The PDK used here is IHP SG13G2 with a modified .lib file: the timing, capacitance and power values were changed, while the .lef, .gds and wire RC files are unchanged. All results below are for the modified .lib, and differ from what the original PDK gives.

File: src/rtl/alu_arbiter.sv
// alu_arbiter: shares one combinational ALU between two requesters.
//
// Requester 0 is the execute stage and requester 1 is the address/aux unit.
// A round-robin grant picks one requester. The accepted operation is
// registered and driven to the ALU. The ALU result is captured into a
// single-entry response register that carries the requester ID. Only one
// operation is in flight at a time, so a new operation can issue at most
// once every 3 cycles.
//
// Ports
//   clk, rst_n                      clock, synchronous active-low reset
//   reqN_valid/ready                N=0,1 request handshake
//   reqN_a/b/shamt/func             N=0,1 operands and function code
//   alu_i1/i2/shamt/func            registered operation driven to the ALU
//   alu_o                           combinational ALU result
//   rsp_valid/ready/id/data/err     registered response and its handshake
//   busy                            high when the FSM is not in IDLE
//
// Build option
//   ALU_ARB_DIV0_CHK_EN: when defined, a divide (func 4'b1100) with b == 0
//   returns data 0 and sets rsp_err. When undefined, rsp_err is always 0.
//
// State | meaning
// IDLE  | waiting for a request; ready goes to the granted requester
// EXEC  | operation registers drive the ALU; the result is captured at the edge
// RESP  | response is held until the consumer takes it

module alu_arbiter #(
    parameter int WIDTH   = 32,
    parameter int FUNC_W  = 4,
    parameter int SHAMT_W = 5
) (
    input  logic               clk,
    input  logic               rst_n,
    input  logic               req0_valid,
    output logic               req0_ready,
    input  logic [WIDTH-1:0]   req0_a,
    input  logic [WIDTH-1:0]   req0_b,
    input  logic [SHAMT_W-1:0] req0_shamt,
    input  logic [FUNC_W-1:0]  req0_func,
    input  logic               req1_valid,
    output logic               req1_ready,
    input  logic [WIDTH-1:0]   req1_a,
    input  logic [WIDTH-1:0]   req1_b,
    input  logic [SHAMT_W-1:0] req1_shamt,
    input  logic [FUNC_W-1:0]  req1_func,
    output logic [WIDTH-1:0]   alu_i1,
    output logic [WIDTH-1:0]   alu_i2,
    output logic [SHAMT_W-1:0] alu_shamt,
    output logic [FUNC_W-1:0]  alu_func,
    input  logic [WIDTH-1:0]   alu_o,
    output logic               rsp_valid,
    input  logic               rsp_ready,
    output logic               rsp_id,
    output logic [WIDTH-1:0]   rsp_data,
    output logic               rsp_err,
    output logic               busy
);

    typedef enum logic [1:0] {IDLE, EXEC, RESP} state_t;

    state_t              state_q, state_d;
    logic                last_grant_q, last_grant_d;
    logic [WIDTH-1:0]    op_a_q, op_a_d;
    logic [WIDTH-1:0]    op_b_q, op_b_d;
    logic [SHAMT_W-1:0]  op_shamt_q, op_shamt_d;
    logic [FUNC_W-1:0]   op_func_q, op_func_d;
    logic                op_id_q, op_id_d;
    logic                rsp_valid_q, rsp_valid_d;
    logic                rsp_id_q, rsp_id_d;
    logic [WIDTH-1:0]    rsp_data_q, rsp_data_d;
    logic                rsp_err_q, rsp_err_d;
    logic                grant_id;

    // On a tie the requester that was not served last wins.
    // Otherwise the only valid requester wins.
    always_comb begin
        if (req0_valid && req1_valid) begin
            grant_id = ~last_grant_q;
        end else begin
            grant_id = req1_valid;
        end
    end

    always_comb begin
        state_d      = state_q;
        last_grant_d = last_grant_q;
        op_a_d       = op_a_q;
        op_b_d       = op_b_q;
        op_shamt_d   = op_shamt_q;
        op_func_d    = op_func_q;
        op_id_d      = op_id_q;
        rsp_valid_d  = rsp_valid_q;
        rsp_id_d     = rsp_id_q;
        rsp_data_d   = rsp_data_q;
        rsp_err_d    = rsp_err_q;
        req0_ready   = 1'b0;
        req1_ready   = 1'b0;
        case (state_q)
            IDLE: begin
                // Ready is held low while reset is asserted. Reset wins at the
                // edge, so a handshake shown during reset would be lost.
                if (rst_n && (req0_valid || req1_valid)) begin
                    req0_ready = ~grant_id;
                    req1_ready = grant_id;
                    op_a_d     = grant_id ? req1_a     : req0_a;
                    op_b_d     = grant_id ? req1_b     : req0_b;
                    op_shamt_d = grant_id ? req1_shamt : req0_shamt;
                    op_func_d  = grant_id ? req1_func  : req0_func;
                    op_id_d    = grant_id;
                    state_d    = EXEC;
                end
            end
            EXEC: begin
                rsp_valid_d = 1'b1;
                rsp_id_d    = op_id_q;
                rsp_data_d  = alu_o;
                rsp_err_d   = 1'b0;
`ifdef ALU_ARB_DIV0_CHK_EN
                if (op_func_q == FUNC_W'(4'b1100) && op_b_q == '0) begin
                    rsp_data_d = '0;
                    rsp_err_d  = 1'b1;
                end
`endif
                state_d = RESP;
            end
            RESP: begin
                if (rsp_valid_q && rsp_ready) begin
                    rsp_valid_d  = 1'b0;
                    last_grant_d = rsp_id_q;
                    state_d      = IDLE;
                end
            end
            default: state_d = IDLE;
        endcase
    end

    always_ff @(posedge clk) begin
        if (!rst_n) begin
            state_q      <= IDLE;
            last_grant_q <= 1'b1;
            op_a_q       <= '0;
            op_b_q       <= '0;
            op_shamt_q   <= '0;
            op_func_q    <= '0;
            op_id_q      <= 1'b0;
            rsp_valid_q  <= 1'b0;
            rsp_id_q     <= 1'b0;
            rsp_data_q   <= '0;
            rsp_err_q    <= 1'b0;
        end else begin
            state_q      <= state_d;
            last_grant_q <= last_grant_d;
            op_a_q       <= op_a_d;
            op_b_q       <= op_b_d;
            op_shamt_q   <= op_shamt_d;
            op_func_q    <= op_func_d;
            op_id_q      <= op_id_d;
            rsp_valid_q  <= rsp_valid_d;
            rsp_id_q     <= rsp_id_d;
            rsp_data_q   <= rsp_data_d;
            rsp_err_q    <= rsp_err_d;
        end
    end

    assign alu_i1    = op_a_q;
    assign alu_i2    = op_b_q;
    assign alu_shamt = op_shamt_q;
    assign alu_func  = op_func_q;
    assign rsp_valid = rsp_valid_q;
    assign rsp_id    = rsp_id_q;
    assign rsp_data  = rsp_data_q;
    assign rsp_err   = rsp_err_q;
    assign busy      = (state_q != IDLE);

endmodule

File: config.mk
export PLATFORM = ihp-sg13g2
export DESIGN_NAME = alu_arbiter
export DESIGN_NICKNAME = d
export VERILOG_FILES = /design/src/rtl/alu_arbiter.sv
export SDC_FILE = /design/constraint.sdc
export NUM_CORES = 1
export LEC_CHECK = 0
export BUFFER_PORTS_ARGS = -buffer_cell sg13g2_buf_2
export CORE_MARGIN = 24
export CORE_UTILIZATION = 40
export CTS_CLUSTER_DIAMETER = 50
export DETAILED_ROUTE_END_ITERATION = 10
export LIB_FILES = /design/modified/sg13g2_stdcell_typ_1p20V_25C.lib
export PLACE_DENSITY = 0.69
export SLEW_MARGIN = 20
export SYNTH_ARGS = -nofsm -noshare
export SYNTH_HDL_FRONTEND = slang
export SYNTH_SLANG_ARGS = --single-unit
File: constraint.sdc
create_clock -name clk -period 1.2 [get_ports clk]
set_clock_uncertainty 0.05 [all_clocks]
set_input_delay 0.06 -clock clk [delete_from_list [all_inputs] [get_ports clk]]
set_output_delay 0.06 -clock clk [all_outputs]
set_load 0.05 [all_outputs]
File: ihp-sg13g2_excerpts/config.mk
# Excerpt of ihp-sg13g2/config.mk
# The design's config.mk overrides what is set with ?=.
export DONT_USE_CELLS += \
sg13g2_lgcp_1 \
sg13g2_sighold \
sg13g2_slgcp_1 \
sg13g2_dfrbp_2
export IO_PLACER_V ?= Metal2
export IO_PLACER_H ?= Metal3
export CORE_MARGIN ?= 17.5
export PLACE_DENSITY ?= 0.65
export MIN_ROUTING_LAYER    ?= Metal2
export MAX_ROUTING_LAYER    ?= Metal5
File: ihp-sg13g2_excerpts/tech.lef
# Excerpt of ihp-sg13g2/lef/sg13g2_tech.lef
LAYER Metal2
  TYPE ROUTING ;
  DIRECTION VERTICAL ;
  PITCH 0.48 ;
  WIDTH 0.20 ;
END Metal2
LAYER Metal3
  TYPE ROUTING ;
  DIRECTION HORIZONTAL ;
  PITCH 0.42 ;
  WIDTH 0.20 ;
END Metal3
LAYER Metal4
  TYPE ROUTING ;
  DIRECTION VERTICAL ;
  PITCH 0.48 ;
  WIDTH 0.20 ;
END Metal4
LAYER Metal5
  TYPE ROUTING ;
  DIRECTION HORIZONTAL ;
  PITCH 0.42 ;
  WIDTH 0.20 ;
END Metal5
# Excerpt of ihp-sg13g2/lef/sg13g2_stdcell.lef
SITE CoreSite
  CLASS CORE ;
  SIZE 0.48 BY 3.78 ;
END CoreSite
File: ihp-sg13g2_excerpts/setRC.tcl
# Excerpt of ihp-sg13g2/setRC.tcl
# Resistance in kohm and capacitance in pF, per um of wire. Final timing uses extracted values instead.
set_layer_rc -layer Metal2 -resistance 2.53519E-03 -capacitance 1.69121E-04
set_layer_rc -layer Metal3 -resistance 1.54329E-03 -capacitance 1.82832E-04
set_layer_rc -layer Metal4 -resistance 6.31424E-04 -capacitance 1.66454E-04
set_layer_rc -layer Metal5 -resistance 6.84051E-04 -capacitance 8.57431E-05
set_wire_rc -signal -resistance 2.07259E-03 -capacitance 1.73072E-04
set_wire_rc -clock -resistance 2.48603E-03 -capacitance 1.44812E-04
File: ihp-sg13g2_excerpts/modified/cells.lib
/* modified .lib (not the original values) */
/* Excerpt of the modified library that the flow read. Cells: for some kinds of gate, the type with
   the most total area after synthesis of run 1. It also covers part of the worst setup path after
   layout of run 1. Some of that path's arcs have their delay table, with only the index points near
   the path's slews and loads. The other tables are samples, cut to their first index points.
   Everything else is left out. */
/* /design/modified/sg13g2_stdcell_typ_1p20V_25C.lib (modified) */
library (sg13g2_stdcell_typ_1p20V_25C) {
  delay_model : table_lookup;
  capacitive_load_unit (1,pf);
  leakage_power_unit : "1pW";
  time_unit : "1ns";
  voltage_unit : "1V";
  input_threshold_pct_fall : 50;
  input_threshold_pct_rise : 50;
  nom_voltage : 1.2;
  output_threshold_pct_fall : 50;
  output_threshold_pct_rise : 50;
  slew_lower_threshold_pct_fall : 20;
  slew_lower_threshold_pct_rise : 20;
  slew_upper_threshold_pct_fall : 80;
  slew_upper_threshold_pct_rise : 80;
  power_lut_template (POWER_7x7ds1) {
    variable_1 : input_transition_time;
    variable_2 : total_output_net_capacitance;
  }
  lu_table_template (TIMING_DELAY_7x7ds1) {
    variable_1 : input_net_transition;
    variable_2 : total_output_net_capacitance;
  }
  power_lut_template (passive_POWER_7x1ds1) {
    variable_1 : input_transition_time;
  }
  cell (sg13g2_a21oi_1) {
    area : 9.072;
    cell_leakage_power : 165.992;
    pin (Y) {
      direction : "output";
      function : "!((A1*A2)+B1)";
      timing () {
        related_pin : "A1";
        timing_sense : negative_unate;
        timing_type : combinational;
        cell_rise (TIMING_DELAY_7x7ds1) {
          index_1 ("0.0186, 0.0966, 0.174");
          index_2 ("0.001, 0.0234, 0.039");
          values ( \
            "0.0370591, 0.141175, 0.212301", \
            "0.0573918, 0.166818, 0.238279", \
            "0.0685219, 0.188377, 0.260747" \
          );
        }
      }
    }
    pin (A1) {
      direction : "input";
      capacitance : 0.00289336;
    }
    pin (A2) {
      direction : "input";
      capacitance : 0.00292751;
    }
    pin (B1) {
      direction : "input";
      capacitance : 0.00276316;
    }
  }
  cell (sg13g2_and2_1) {
    area : 9.072;
    cell_leakage_power : 129.353;
    pin (X) {
      direction : "output";
      function : "(A*B)";
      timing () {
        related_pin : "A";
        timing_sense : positive_unate;
        timing_type : combinational;
        cell_rise (TIMING_DELAY_7x7ds1) {
          index_1 ("0.0186, 0.0966, 0.174");
          index_2 ("0.001, 0.0234");
          values ( \
            "0.0855238, 0.174256", \
            "0.127048, 0.217036", \
            "0.154298, 0.245352" \
          );
        }
      }
      internal_power () {
        related_pin : "B";
        rise_power (POWER_7x7ds1) {
          index_1 ("0.0186, 0.0966, 0.174");
          index_2 ("0.001, 0.0234, 0.039");
          values ( \
            "0.00659541, 0.00693511, 0.00693709", \
            "0.00638733, 0.00669142, 0.00677273", \
            "0.00634943, 0.00660291, 0.00663225" \
          );
        }
      }
    }
    pin (A) {
      direction : "input";
      capacitance : 0.00256799;
    }
    pin (B) {
      direction : "input";
      capacitance : 0.00256148;
    }
  }
  cell (sg13g2_buf_8) {
    area : 23.5872;
    cell_leakage_power : 1219.13;
    pin (X) {
      direction : "output";
      function : "A";
      timing () {
        related_pin : "A";
        timing_sense : positive_unate;
        timing_type : combinational;
        cell_rise (TIMING_DELAY_7x7ds1) {
          index_1 ("0.0186, 0.0966, 0.174, 0.3294, 0.6408");
          index_2 ("0.001, 0.1872");
          values ( \
            "0.0625748, 0.144156", \
            "0.10492, 0.187818", \
            "0.132469, 0.217567", \
            "0.172305, 0.262401", \
            "0.22723, 0.328029" \
          );
        }
      }
    }
    pin (A) {
      direction : "input";
      capacitance : 0.0093367;
    }
  }
  cell (sg13g2_dfrbpq_1) {
    area : 48.9888;
    cell_leakage_power : 740.248;
    pin (Q) {
      direction : "output";
      function : "IQ";
      timing () {
        related_pin : "CLK";
        timing_sense : non_unate;
        timing_type : rising_edge;
        cell_fall (TIMING_DELAY_7x7ds1) {
          index_1 ("0.0186, 0.0966");
          index_2 ("0.001, 0.0234, 0.039");
          values ( \
            "0.126514, 0.171477, 0.199859", \
            "0.157353, 0.202419, 0.230914" \
          );
        }
      }
    }
    pin (CLK) {
      direction : "input";
      capacitance : 0.00238192;
      internal_power () {
        rise_power (passive_POWER_7x1ds1) {
          index_1 ("0.0186, 0.0966, 0.174");
          values ( \
            "0.0111573, 0.0107671, 0.0107938" \
          );
        }
      }
    }
    pin (D) {
      direction : "input";
      capacitance : 0.00122087;
    }
    pin (RESET_B) {
      direction : "input";
      capacitance : 0.00437453;
    }
    ff (IQ,IQN) {
      clear : "RESET_B'";
      clocked_on : "CLK";
      next_state : "D";
    }
  }
  cell (sg13g2_inv_8) {
    area : 18.144;
    cell_leakage_power : 841.351;
    pin (Y) {
      direction : "output";
      function : "!(A)";
      timing () {
        related_pin : "A";
        timing_sense : negative_unate;
        timing_type : combinational;
        cell_rise (TIMING_DELAY_7x7ds1) {
          index_1 ("0.0186, 0.0966, 0.174");
          index_2 ("0.001, 0.1872, 0.312");
          values ( \
            "0.0166583, 0.0863205, 0.130642", \
            "0.0306506, 0.129555, 0.175669", \
            "0.0373354, 0.163876, 0.215346" \
          );
        }
      }
    }
    pin (A) {
      direction : "input";
      capacitance : 0.0215527;
    }
  }
  cell (sg13g2_mux2_1) {
    area : 18.144;
    cell_leakage_power : 266.046;
    pin (X) {
      direction : "output";
      function : "(!S*A0)+(S*A1)";
      timing () {
        related_pin : "A0";
        timing_sense : positive_unate;
        timing_type : combinational;
        cell_rise (TIMING_DELAY_7x7ds1) {
          index_1 ("0.0186, 0.0966, 0.174");
          index_2 ("0.001, 0.0234, 0.039");
          values ( \
            "0.06221, 0.117818, 0.152772", \
            "0.0901744, 0.146045, 0.181074", \
            "0.109204, 0.165778, 0.20092" \
          );
        }
      }
      internal_power () {
        related_pin : "S";
        rise_power (POWER_7x7ds1) {
          index_1 ("0.0186, 0.0966");
          index_2 ("0.001, 0.0234");
          values ( \
            "0.00789679, 0.00822791", \
            "0.00781732, 0.00813166" \
          );
        }
      }
    }
    pin (A0) {
      direction : "input";
      capacitance : 0.00241908;
    }
    pin (A1) {
      direction : "input";
      capacitance : 0.00250961;
    }
    pin (S) {
      direction : "input";
      capacitance : 0.00439377;
    }
  }
  cell (sg13g2_nand2b_1) {
    area : 9.072;
    cell_leakage_power : 117.042;
    pin (Y) {
      direction : "output";
      function : "!(!A_N*B)";
      timing () {
        related_pin : "A_N";
        timing_sense : positive_unate;
        timing_type : combinational;
        cell_rise (TIMING_DELAY_7x7ds1) {
          index_1 ("0.0186, 0.0966");
          index_2 ("0.001, 0.0234");
          values ( \
            "0.0583407, 0.131671", \
            "0.095694, 0.169663" \
          );
        }
      }
    }
    pin (A_N) {
      direction : "input";
      capacitance : 0.00221976;
    }
    pin (B) {
      direction : "input";
      capacitance : 0.00299512;
    }
  }
  cell (sg13g2_nor2_1) {
    area : 7.2576;
    cell_leakage_power : 130.19;
    pin (Y) {
      direction : "output";
      function : "!(A+B)";
    }
    pin (A) {
      direction : "input";
      capacitance : 0.00331434;
    }
    pin (B) {
      direction : "input";
      capacitance : 0.00318178;
    }
  }
  cell (sg13g2_nor2b_2) {
    area : 12.7008;
    pin (Y) {
      direction : "output";
      function : "!(A+!B_N)";
      timing () {
        related_pin : "B_N";
        timing_sense : positive_unate;
        timing_type : combinational;
        cell_rise (TIMING_DELAY_7x7ds1) {
          index_1 ("0.0186, 0.0966");
          index_2 ("0.001, 0.0468");
          values ( \
            "0.0738439, 0.201143", \
            "0.109589, 0.236999" \
          );
        }
      }
    }
    pin (A) {
      direction : "input";
      capacitance : 0.0061821;
    }
    pin (B_N) {
      direction : "input";
      capacitance : 0.00292171;
    }
  }
  cell (sg13g2_nor3_2) {
    area : 16.3296;
    pin (Y) {
      direction : "output";
      function : "!(A+B+C)";
      timing () {
        related_pin : "B";
        timing_sense : negative_unate;
        timing_type : combinational;
        cell_rise (TIMING_DELAY_7x7ds1) {
          index_1 ("0.0186, 0.0966, 0.174");
          index_2 ("0.001, 0.0468");
          values ( \
            "0.0608156, 0.253231", \
            "0.083889, 0.280579", \
            "0.0975767, 0.305194" \
          );
        }
      }
    }
    pin (A) {
      direction : "input";
      capacitance : 0.00627806;
    }
    pin (B) {
      direction : "input";
      capacitance : 0.00626946;
    }
    pin (C) {
      direction : "input";
      capacitance : 0.00607332;
    }
  }
  cell (sg13g2_o21ai_1) {
    area : 9.072;
    cell_leakage_power : 148.169;
    pin (Y) {
      direction : "output";
      function : "!((A1+A2)*B1)";
      timing () {
        related_pin : "A1";
        timing_sense : negative_unate;
        timing_type : combinational;
        cell_rise (TIMING_DELAY_7x7ds1) {
          index_1 ("0.0186, 0.0966, 0.174");
          index_2 ("0.001, 0.0234, 0.039");
          values ( \
            "0.0929097, 0.310842, 0.460068", \
            "0.132534, 0.355884, 0.505504", \
            "0.158299, 0.394433, 0.544601" \
          );
        }
      }
    }
    pin (A1) {
      direction : "input";
      capacitance : 0.00296696;
    }
    pin (A2) {
      direction : "input";
      capacitance : 0.00293973;
    }
    pin (B1) {
      direction : "input";
      capacitance : 0.00282447;
    }
  }
  cell (sg13g2_or2_1) {
    area : 9.072;
    cell_leakage_power : 203.364;
    pin (X) {
      direction : "output";
      function : "(A+B)";
      timing () {
        related_pin : "A";
        timing_sense : positive_unate;
        timing_type : combinational;
        cell_fall (TIMING_DELAY_7x7ds1) {
          index_1 ("0.0186, 0.0966");
          index_2 ("0.001, 0.0234");
          values ( \
            "0.0834555, 0.141638", \
            "0.109879, 0.168802" \
          );
        }
      }
    }
    pin (A) {
      direction : "input";
      capacitance : 0.00264156;
    }
    pin (B) {
      direction : "input";
      capacitance : 0.00245792;
    }
  }
  cell (sg13g2_tiehi) {
    area : 7.2576;
    cell_leakage_power : 63.292;
    pin (L_HI) {
      direction : "output";
      function : "1";
    }
  }
}
(results with the modified .lib)
Use of the excerpt's cells after synthesis of run 1:

Cells by type
* dfrbpq_1: number 111, area 5437.8 um^2
* mux2_1: number 146, area 2649.0 um^2
* and2_1: number 73, area 662.3 um^2
* a21oi_1: number 36, area 326.6 um^2
* nand2b_1: number 35, area 317.5 um^2
* buf_8: number 11, area 259.5 um^2
* nor2_1: number 4, area 29.0 um^2
* inv_8: number 1, area 18.1 um^2
* nor3_2: number 1, area 16.3 um^2
* nor2b_2: number 1, area 12.7 um^2
* o21ai_1: number 1, area 9.1 um^2
* or2_1: number 1, area 9.1 um^2
* tiehi: number 1, area 7.3 um^2
* types not in the excerpt (9): number 69, area 704.0 um^2
* total: number 491, area 10458.2 um^2

Slew, load and delay along the final worst setup path of run 1:

Loads are pin plus wire capacitance. Wire resistance can move a delay away from a plain table lookup.

* kind: register to output
* launch clock arrival: 0.3498 ns

Arc by arc
* dfrbpq_1: arc CLK to Q, edges rise to fall, input wire delay 0.0000 ns, input slew 0.0335 ns, load 0.0060 pF, arc delay 0.1424 ns
* or2_1: arc A to X, edges fall to fall, input wire delay 0.0000 ns, input slew 0.0228 ns, load 0.0105 pF, arc delay 0.1094 ns
* nor3_2: arc B to Y, edges fall to rise, input wire delay 0.0001 ns, input slew 0.0435 ns, load 0.0251 pF, arc delay 0.1699 ns
* buf_8: arc A to X, edges rise to rise, input wire delay 0.0002 ns, input slew 0.1744 ns, load 0.0131 pF, arc delay 0.1381 ns
* nor2b_2: arc B_N to Y, edges rise to rise, input wire delay 0.0002 ns, input slew 0.0311 ns, load 0.0111 pF, arc delay 0.1076 ns
* buf_8: arc A to X, edges rise to rise, input wire delay 0.0001 ns, input slew 0.0670 ns, load 0.0570 pF, arc delay 0.1128 ns

* arrival: 1.1323 ns
* data required time: 1.0900 ns
* setup slack: -0.0423 ns

(results with the modified .lib)
==> results.py, run 1 <==
metrics = {
    "cells_and_area": {
        "nets": 1307,
        "diodes": 0,
        "syn_to_final_growth_pct": 69.41,
        "drive_above_1_share": 0.3063,
        "design_area_um2": 17720,
    },
    "clocking": {
        "cts_tree": "done",
        "path_clk_slew_ns": 0.03,
        "cts.sinks": 111,
        "h-tree-depth": 4,
        "cts_made_buffers": 17,
        "cts_buffer_depth": 2,
        "cts_root_buf": "buf_8",
        "clkLatencyLatePin_ns": 0.35,
    },
    "worst_setup_path": {
        "path_depth": 5,
        "path_max_fanout": 3,
        "r2r-start": "state_q[1]$_SDFFE_PN0P_",
        "setup.worst_path.end_class": "output pin",
        "critPathKind": "reg -> out",
        "crit_slowest_cell": "nor3_2",
        "worstRegToRegCells": 6,
        "crit_start": "state_q[1]$_SDFFE_PN0P_",
        "cp-start-kind": "register",
        "arrival_ns": 1.13,
        "cpLargestDelayFamily": "simple AND/OR/NAND/NOR gates",
        "required_ns": 1.09,
        "critPathMaxStageDelay_ns": 0.17,
        "cp.buffers_inverters": 2,
        "crit_top_cell": "buf_8",
        "path_cells": "or2_1 -> nor3_2 -> buf_8 -> nor2b_2 -> buf_8",
    },
    "grt": {
        "grt_pass1_wl_mm": 47.62,
        "antenna_found_initial": 0,
        "grt.total_usage": 0.09882,
        "first_global_vias": 6007,
        "grt-ovfl-total": 0,
        "grt_max_degree": 17,
    },
    "pwr": {
        "vdd_ir_drop_max_mv": 8.683,
        "fin_total_pwr_mw": 11.00,
        "p_leak_nw": 875.6,
        "power_density_nw_per_um2": 620.7,
    },
    "job": {
        "drv_cap": 0,
    },
    "min_path": {
        "min_from": "rst_n",
        "hold-path-cell-count": 4,
        "hold_path.class": "in -> reg",
    },
    "timing": {
        "worst_slack_ns": -0.04230,
        "hold_violations": 0,
        "tightest_slew_ns": 0.2443,
        "period_share": 1.035,
        "period_needed_ns": 1.242,
        "rsz0062_at_grt": "true",
        "finalSetupViolCount": 18,
        "slew-limit-headroom": 0.9026,
        "slew_violations": 0,
        "fanout_violations": 1,
        "finalSetupTns_ns": -0.6302,
        "fmax_ghz": 0.8050,
        "hold_ws_ns": 0.02175,
    },
    "drt": {
        "top_layer_used": "Metal4",
        "metal3WireLength_mm": 14.24,
        "postRouteAntennaNets": 0,
        "metal4_length_mm": 1.063,
        "wl_metal2_mm": 17.87,
        "drtIter0Drc": 310,
        "wl_per_cell_um": 29.54,
        "avgViaCountPerCell": 4.978,
        "dr.pass1.iters": 4,
        "vias": 5590,
        "drc": 0,
        "wl_mm": 33.18,
    },
    "die": {
        "chipWidth_um": 209.7,
        "die_h_um": 209.7,
        "num_rows": 42,
        "io_pins": 294,
        "dieArea_um2": 43970,
        "taps": 0,
        "coreArea_um2": 25600,
        "initial_core_util": 0.4084,
    },
    "yosys": {
        "ys_seq_elements": 111,
        "dominantRegCellSynth": "dfrbpq_1",
        "seq_area_frac_synth": 0.5200,
        "syn_avg_cell_area_um2": 21.30,
        "ys_types": 22,
        "syn_area_um2": 10460,
        "syn_inst": 491,
        "yosysWarningCount": 1,
    },
    "place": {
        "hpwl_mm": 21.85,
        "dpl_cell_area_um2": 13830,
        "io_buffers": 292,
        "dp_slack_ns": 0.06675,
        "routabilityCongestion": 0.6156,
    },
    "run_status": {
        "violations": "max-fanout violations, negative setup slack",
        "status": "finished with violations",
    },
}
[cell type report]
cell class	instances	area, µm²
clock buffers	18	756.6
repair buffers	542	6345
multi-input cells	337	4335
inverters	3	30.84
tie cells	112	812.9
fillers	1083	7887
flip-flops and latches	111	5438
[per-layer routing]
metal / vias to the layer above / track usage
Metal3: 131 / 0.1520
Metal1: 2896 / -
Metal2: 2563 / 0.2489
Metal4: 0 / 0.005628
Metal5: - / 0
[Yosys cell counts (3+ instances only)]
cell / instances / share of area
nand2_1: 35 / 0.024
nor2b_1: 3 / 0.0026
a21oi_1: 36 / 0.031
nor2_1: 4 / 0.0028
buf_8: 11 / 0.025
buf_1: 6 / 0.0042
buf_2: 15 / 0.013
and2_1: 73 / 0.063
mux2_1: 146 / 0.25
buf_16: 4 / 0.017
nand2b_1: 35 / 0.030
dfrbpq_1: 111 / 0.52
[registers in the layout, indices dropped and copies added (netlist names)]
register,flops
rsp_id,1
alu_func,4
state_q,2
alu_i1,32
op_id_q,1
rsp_data,32
rsp_valid,1
alu_i2,32
alu_shamt,5
last_grant_q,1
[cells in the final DEF, fill, tap and decap left out, drive strengths merged]
cell type    count
a21oi           37
and2            73
buf            381
dfrbpq         111
dlygate4sd3    179
inv              3
mux2           146
nand2           35
nand2b          35
nor2             4
nor2b            4
nor3             1
o21ai            1
or2              1
tiehi          111
tielo            1
[final timing paths]
kind / to / slack (ns)
hold / removal: rsp_data[15]$_SDFFE_PN0P_ / 0.02
setup / recovery: req0_ready / -0.04
hold reg to reg: rsp_data[21]$_SDFFE_PN0P_ / 0.21
setup reg to reg: alu_i1[22]$_SDFFE_PN0P_ / -0.04
[what timing repair did]
action                                  4_1_cts  5_1_grt
endpoints found under the setup margin        2       71
endpoints found under the hold margin       106        0
hold buffers                                179        0
pin swaps                                     2        2
setup buffers                                 6        2
resized for setup                            14       10
[power breakdown]
| part | total, mW | switching, mW | internal (mW) |
|---|---|---|---|
| Sequential | 5.66 | 0.123 | 5.54 |
| Clock | 2.93 | 1.01 | 1.92 |
| Combinational | 2.41 | 1.27 | 1.14 |
[worst min-delay path, delay by kind of cell]
| kind | cells | cell delay (ns) |
|---|---|---|
| AO/OA/AOI/OAI | 1 | 0.04 |
| buffers and inverters | 3 | 0.29 |
[logic make-up (layout without fill, tap and decap cells)]
family	count (synthesis)	in the layout	synth area share
AND/OR/NAND/NOR	153	153	0.1270
AO/OA/AOI/OAI	38	38	0.03348
flip-flops	111	111	0.5200
buffers and inverters	41	563	0.06489
multiplexers	146	146	0.2533
other	2	112	0.001388
[metrics by stage]
stage                       util  cells
after floorplan                -    601
after global placement    0.5400    918
after detailed placement  0.5400    918
after CTS                 0.6886   1121
after global routing      0.6920   1123
final                     0.6920   1123
Power figures use the tool's default switching activity.
==> run 2, diff against run 1 <==
==> constraint.sdc (replaced) <==
create_clock -name clk -period 1.2 [get_ports clk]
set_clock_uncertainty 0.05 [all_clocks]
set_input_delay 0.24 -clock clk [delete_from_list [all_inputs] [get_ports clk]]
set_output_delay 0.24 -clock clk [all_outputs]
set_load 0.05 [all_outputs]
(results with the modified .lib)
==> run 2 against run 1 <==
  * The flow still finishes with violations (max-fanout violations, negative setup slack)
  * Die area is the same
  * Final area shrank 12%
  * Non-clock buffer count shrank 138
  * Critical path depth grew 1
  * Routed wire length shrank 17%
  * Largest cell class is now sequential cells
  * Highest routed layer unchanged
==> results.py, run 2 (synthesis gave the netlist of run 1 again) <==
metrics = {
    "die": {
        "dieArea_um2": 43970,
        "num_rows": 42,
        "die_h_um": 209.7,
        "chipWidth_um": 209.7,
        "taps": 0,
        "io_pins": 294,
        "coreArea_um2": 25600,
        "initial_core_util": 0.4084,
    },
    "timing": {
        "worst_slack_ns": -0.1962,
        "finalSetupViolCount": 2,
        "rsz0062_at_grt": "true",
        "period_needed_ns": 1.396,
        "slew-limit-headroom": 0.9171,
        "period_share": 1.163,
        "fanout_violations": 1,
        "tightest_slew_ns": 0.2079,
        "slew_violations": 0,
        "finalSetupTns_ns": -0.3768,
        "fmax_ghz": 0.7162,
        "hold_violations": 0,
    },
    "cells_and_area": {
        "drive_above_1_share": 0.3594,
        "diodes": 0,
        "final_common_cell": "buf_2",
        "syn_to_final_growth_pct": 49.13,
        "nets": 1169,
        "fillers": 1287,
        "final_cell_mix": "buf_2 (300), mux2_1 (146), tiehi (111), dfrbpq_1 (109), and2_1 (73)",
        "fin_util": 0.6091,
    },
    "place": {
        "routabilityCongestion": 0.6091,
        "hpwl_mm": 22.54,
        "io_buffers": 292,
    },
    "clocking": {
        "cts.sinks": 111,
        "cts_buffer_depth": 2,
        "cts_made_buffers": 17,
        "cts_root_buf": "buf_8",
        "h-tree-depth": 4,
        "path_clk_slew_ns": 0.04,
        "clkLatencyLatePin_ns": 0.35,
        "cts_tree": "done",
    },
    "min_path": {
        "hold_path.class": "in -> reg",
    },
    "drt": {
        "wl_mm": 27.41,
        "postRouteAntennaNets": 0,
        "drtIter0Drc": 269,
        "vias": 4745,
        "dr.pass1.iters": 4,
        "wl_per_cell_um": 27.82,
        "drc": 0,
        "avgViaCountPerCell": 4.817,
    },
    "job": {
        "drv_cap": 0,
    },
    "grt": {
        "grt-ovfl-total": 0,
        "antenna_found_initial": 0,
        "grt_max_degree": 17,
        "grt.total_usage": 0.08134,
        "first_global_vias": 5301,
        "grt_pass1_wl_mm": 39.53,
    },
    "run_status": {
        "status": "finished with violations",
        "violations": "max-fanout violations, negative setup slack",
    },
    "pwr": {
        "power_density_nw_per_um2": 687.8,
        "vdd_ir_drop_max_mv": 10.94,
        "p_leak_nw": 924.2,
        "fin_total_pwr_mw": 10.73,
    },
    "worst_setup_path": {
        "setup.worst_path.end_class": "output pin",
        "critPathMaxStageDelay_ns": 0.15,
        "cp-start-kind": "register",
        "crit_slowest_cell": "dfrbpq_2",
        "required_ns": 0.91,
        "path_max_fanout": 2,
        "critPathKind": "reg -> out",
        "arrival_ns": 1.11,
        "path_cells": "or2_2 -> nor3_2 -> buf_2 -> nand2_2 -> inv_2 -> buf_8",
    },
}
-- run 2: cell types whose count changed in the layout (fill, tap and decap cells not counted) --
| cell | delta |
|---|---|
| dfrbpq_2 | +2 |
| buf_2 | -2 |
| buf_4 | -1 |
| buf_1 | +1 |
| dlygate4sd3_1 | -147 |
| nor2b_1 | +1 |
| buf_8 | +9 |
| buf_16 | +2 |
| nor2b_2 | -1 |
| dfrbpq_1 | -2 |
| or2_1 | -1 |
| or2_2 | +1 |
-- run 2: repair_timing --
item | CTS | global route
setup buffers | 5 | 1
hold buffers | 31 | 1
hold endpoints to repair | 31 | 1
pin swaps | 2 | 1
gates resized for setup | 11 | 5
endpoints found under the setup margin | 2 | 11
-- run 2: cell type report --
class / count / area, µm² / area share
flip-flops and latches: 111 / 5441 / 0.3489
repair buffers: 404 / 4222 / 0.2707
tie cells: 112 / 812.9 / 0.05212
clock buffers: 18 / 756.6 / 0.04851
inverters: 3 / 30.84 / 0.001978
multi-input cells: 337 / 4333 / 0.2778
-- run 2: worst paths after layout --
path                      startpoint                       to  slack (ns)  cells after the start
min reg2reg     op_id_q$_SDFFE_PN0P_      rsp_id$_SDFFE_PN0P_        0.20                      2
min                       req1_b[17]  alu_i2[17]$_SDFFE_PN0P_        0.07                      3
max reg2reg  state_q[0]$_SDFFE_PN0P_  alu_i1[17]$_SDFFE_PN0P_        0.07                      7
max          state_q[0]$_SDFFE_PN0P_               req1_ready       -0.20                      6
-- run 2: stage by stage --
stage / cells / setup WS [ns] / area, µm² / hold WS [ns]
global placement: 929 / -0.02057 / 14200 / 0.1950
detailed placement: 929 / -0.05411 / 14200 / 0.1967
global route: 985 / -0.2856 / 15600 / 0.03615
CTS: 983 / -0.2206 / 15550 / 0.0004052
finish: 985 / -0.1962 / 15600 / 0.07296
floorplan: 601 / -0.06218 / 11260 / 0.1746
-- run 2: where the power goes --
group          switching, mW  internal (mW)
logic                   1.19          0.947
clock network           1.01           1.92
registers              0.120           5.54
total                   2.32           8.41
-- run 2: routing by layer --
layer | track usage | wire length (µm) | vias to the layer above
Metal2 | 0.1907 | 13890 | 2081
Metal3 | 0.1388 | 13000 | 49
Metal4 | 0.001284 | 515 | 0
Metal5 | 0 | 0 | -
Metal1 | - | - | 2615
-- run 2: critical path, delay by kind of cell, from the launching register on --
kind	cells	cell delay (ns)
AND/OR/NAND/NOR	3	0.32
buffers and inverters	3	0.28
flip-flops	1	0.15
==> run 3, diff against run 2 <==
- CORE_UTILIZATION: 40 -> 45
- PLACE_DENSITY: 0.69 -> 0.77
(results with the modified .lib)
==> run 3 against run 2 <==
  * The run still ends with max-fanout violations, negative setup slack unresolved
  * Sequential cell count did not move
  * Register-to-register slack better by 0.02 ns
  * Count of clock-buffer cells in the layout unchanged
  * Worst hold slack got worse by 0.060 ns
  * Critical path type unchanged
  * Critical endpoint unchanged
==> results.py, run 3 (synthesis gave the netlist of run 1 again) <==
metrics = {
    "job": {
        "drv_cap": 0,
    },
    "die": {
        "initial_core_util": 0.4662,
        "chipWidth_um": 200.5,
        "taps": 0,
        "die_h_um": 200.5,
        "num_rows": 39,
        "io_pins": 294,
        "dieArea_um2": 40180,
        "coreArea_um2": 22430,
    },
    "clocking": {
        "path_clk_slew_ns": 0.03,
        "clkLatencyLatePin_ns": 0.34,
        "cts_root_buf": "buf_8",
        "h-tree-depth": 4,
        "cts_made_buffers": 17,
        "cts.sinks": 111,
        "cts_buffer_depth": 2,
        "cts_tree": "done",
    },
    "place": {
        "placed_cells_incl_taps": 916,
        "hpwl_mm": 22.36,
        "routabilityCongestion": 0.6007,
        "dpl_cell_area_um2": 13970,
        "io_buffers": 292,
    },
    "worst_setup_path": {
        "path_depth": 6,
        "critPathMaxStageDelay_ns": 0.15,
        "cp.buffers_inverters": 3,
        "path_max_fanout": 4,
        "critPathKind": "reg -> out",
        "crit_start": "state_q[0]$_SDFFE_PN0P_",
        "arrival_ns": 1.11,
        "crit_slowest_cell": "dfrbpq_2",
        "required_ns": 0.91,
        "path_cells": "or2_2 -> nor3_2 -> buf_1 -> nand2_2 -> inv_2 -> buf_8",
        "cp-endpoint": "req1_ready",
        "r2r_end": "alu_i1[16]$_SDFFE_PN0P_",
        "setup.worst_path.end_class": "output pin",
        "cp-start-kind": "register",
        "worstRegToRegCells": 7,
        "rrSetupSlack_ns": 0.09,
        "r2r-start": "state_q[0]$_SDFFE_PN0P_",
        "cpLargestDelayFamily": "simple AND/OR/NAND/NOR gates",
    },
    "cells_and_area": {
        "syn_to_final_growth_pct": 45.89,
        "fin_util": 0.6802,
        "drive_above_1_share": 0.3666,
        "multiInputGateArea_um2": 4333,
        "regArea_um2": 5440,
        "instances_no_fill": 963,
        "diodes": 0,
        "fillers": 1065,
        "final_common_cell": "buf_2",
        "design_area_um2": 15260,
        "final_cell_mix": "buf_2 (303), mux2_1 (146), tiehi (111), dfrbpq_1 (110), and2_1 (73)",
        "nets": 1147,
    },
    "drt": {
        "drc": 0,
        "wl_per_cell_um": 27.55,
        "avgViaCountPerCell": 4.929,
        "metal4_length_um": 301,
        "top_layer_used": "Metal4",
        "postRouteAntennaNets": 0,
        "metal3WireLength_mm": 11.66,
        "wl_mm": 26.53,
        "drtIter0Drc": 181,
        "vias": 4747,
        "dr.pass1.iters": 4,
        "wl_metal2_mm": 14.57,
    },
    "timing": {
        "slew-limit-headroom": 0.9188,
        "finalSetupViolCount": 2,
        "fanout_violations": 1,
        "tightest_slew_ns": 0.2036,
        "worst_slack_ns": -0.1996,
        "period_share": 1.166,
        "fmax_ghz": 0.7145,
        "finalSetupTns_ns": -0.3859,
        "period_needed_ns": 1.400,
        "hold_violations": 0,
        "rsz0062_at_grt": "true",
        "slew_violations": 0,
    },
    "pwr": {
        "p_leak_nw": 715.8,
        "fin_total_pwr_mw": 10.66,
        "vdd_ir_drop_max_mv": 37.40,
        "power_density_nw_per_um2": 698.5,
    },
    "grt": {
        "grt.total_usage": 0.08529,
        "grt-ovfl-total": 0,
        "grt_pass1_wl_mm": 37.63,
        "grt_max_degree": 17,
        "first_global_vias": 5098,
        "antenna_found_initial": 0,
    },
    "run_status": {
        "status": "finished with violations",
        "violations": "max-fanout violations, negative setup slack",
    },
    "min_path": {
        "hold_path.class": "in -> reg",
    },
}
## run 3: changes by cell type in the layout (fill, tap and decap cells not counted), sizes merged
cell / before / now
dlygate4sd3: 32 / 19
buf: 390 / 381
## run 3: where the power goes
group | internal, mW | switching (mW) | total, mW
clock network | 1.92 | 0.987 | 2.90
logic | 0.915 | 1.18 | 2.09
registers | 5.54 | 0.120 | 5.66
total | 8.37 | 2.29 | 10.7
## run 3: cell type report
class | count | share of cell area
Tie cell | 112 | 0.05328
Sequential cell | 111 | 0.3565
Inverter | 3 | 0.002022
Clock buffer | 18 | 0.04959
Multi-Input combinational cell | 337 | 0.2840
Timing Repair Buffer | 382 | 0.2546
## run 3: repair_timing
item | CTS | global route
hold buffers | 19 | 0
resized for setup | 21 | 5
setup buffers | 12 | 7
pin swaps | 3 | 2
setup endpoints to repair | 2 | 77
endpoints found under the hold margin | 19 | 0
gates cloned | 0 | 0
## run 3: worst min path at each step
stage | from | endpoint | slack, ns | cells after the start
finish | alu_o[21] | rsp_data[21]$_SDFFE_PN0P_ | 0.01 | 3
CTS | alu_o[3] | rsp_data[3]$_SDFFE_PN0P_ | 0.0007 | 3
detailed placement | rsp_data[19]$_SDFFE_PN0P_ | rsp_data[19]$_SDFFE_PN0P_ | 0.20 | 2
global placement | rsp_data[20]$_SDFFE_PN0P_ | rsp_data[20]$_SDFFE_PN0P_ | 0.20 | 2
global route | alu_o[3] | rsp_data[3]$_SDFFE_PN0P_ | 0.002 | 3
floorplan | op_id_q$_SDFFE_PN0P_ | rsp_id$_SDFFE_PN0P_ | 0.17 | 2
## run 3: through the flow
step	hold slack [ns]	setup slack [ns]
4_1_cts	0.0007369	-0.2234
6_report	0.01338	-0.1996
2_1_floorplan	0.1746	-0.06218
5_1_grt	0.002202	-0.2923
3_3_place_gp	0.1960	-0.01795
3_5_place_dp	0.1983	-0.04548
## run 3: tightest hold or removal path, cell delays in order
cell and delay (ns):
buf_2 0.06, nand2_1 0.03, a21oi_1 0.04
## run 3: metal layers
metal / vias to the layer above / GRT usage
Metal1: 2579 / -
Metal2: 2120 / 0.2180
Metal3: 48 / 0.1325
Metal4: 0 / 0
Metal5: - / 0
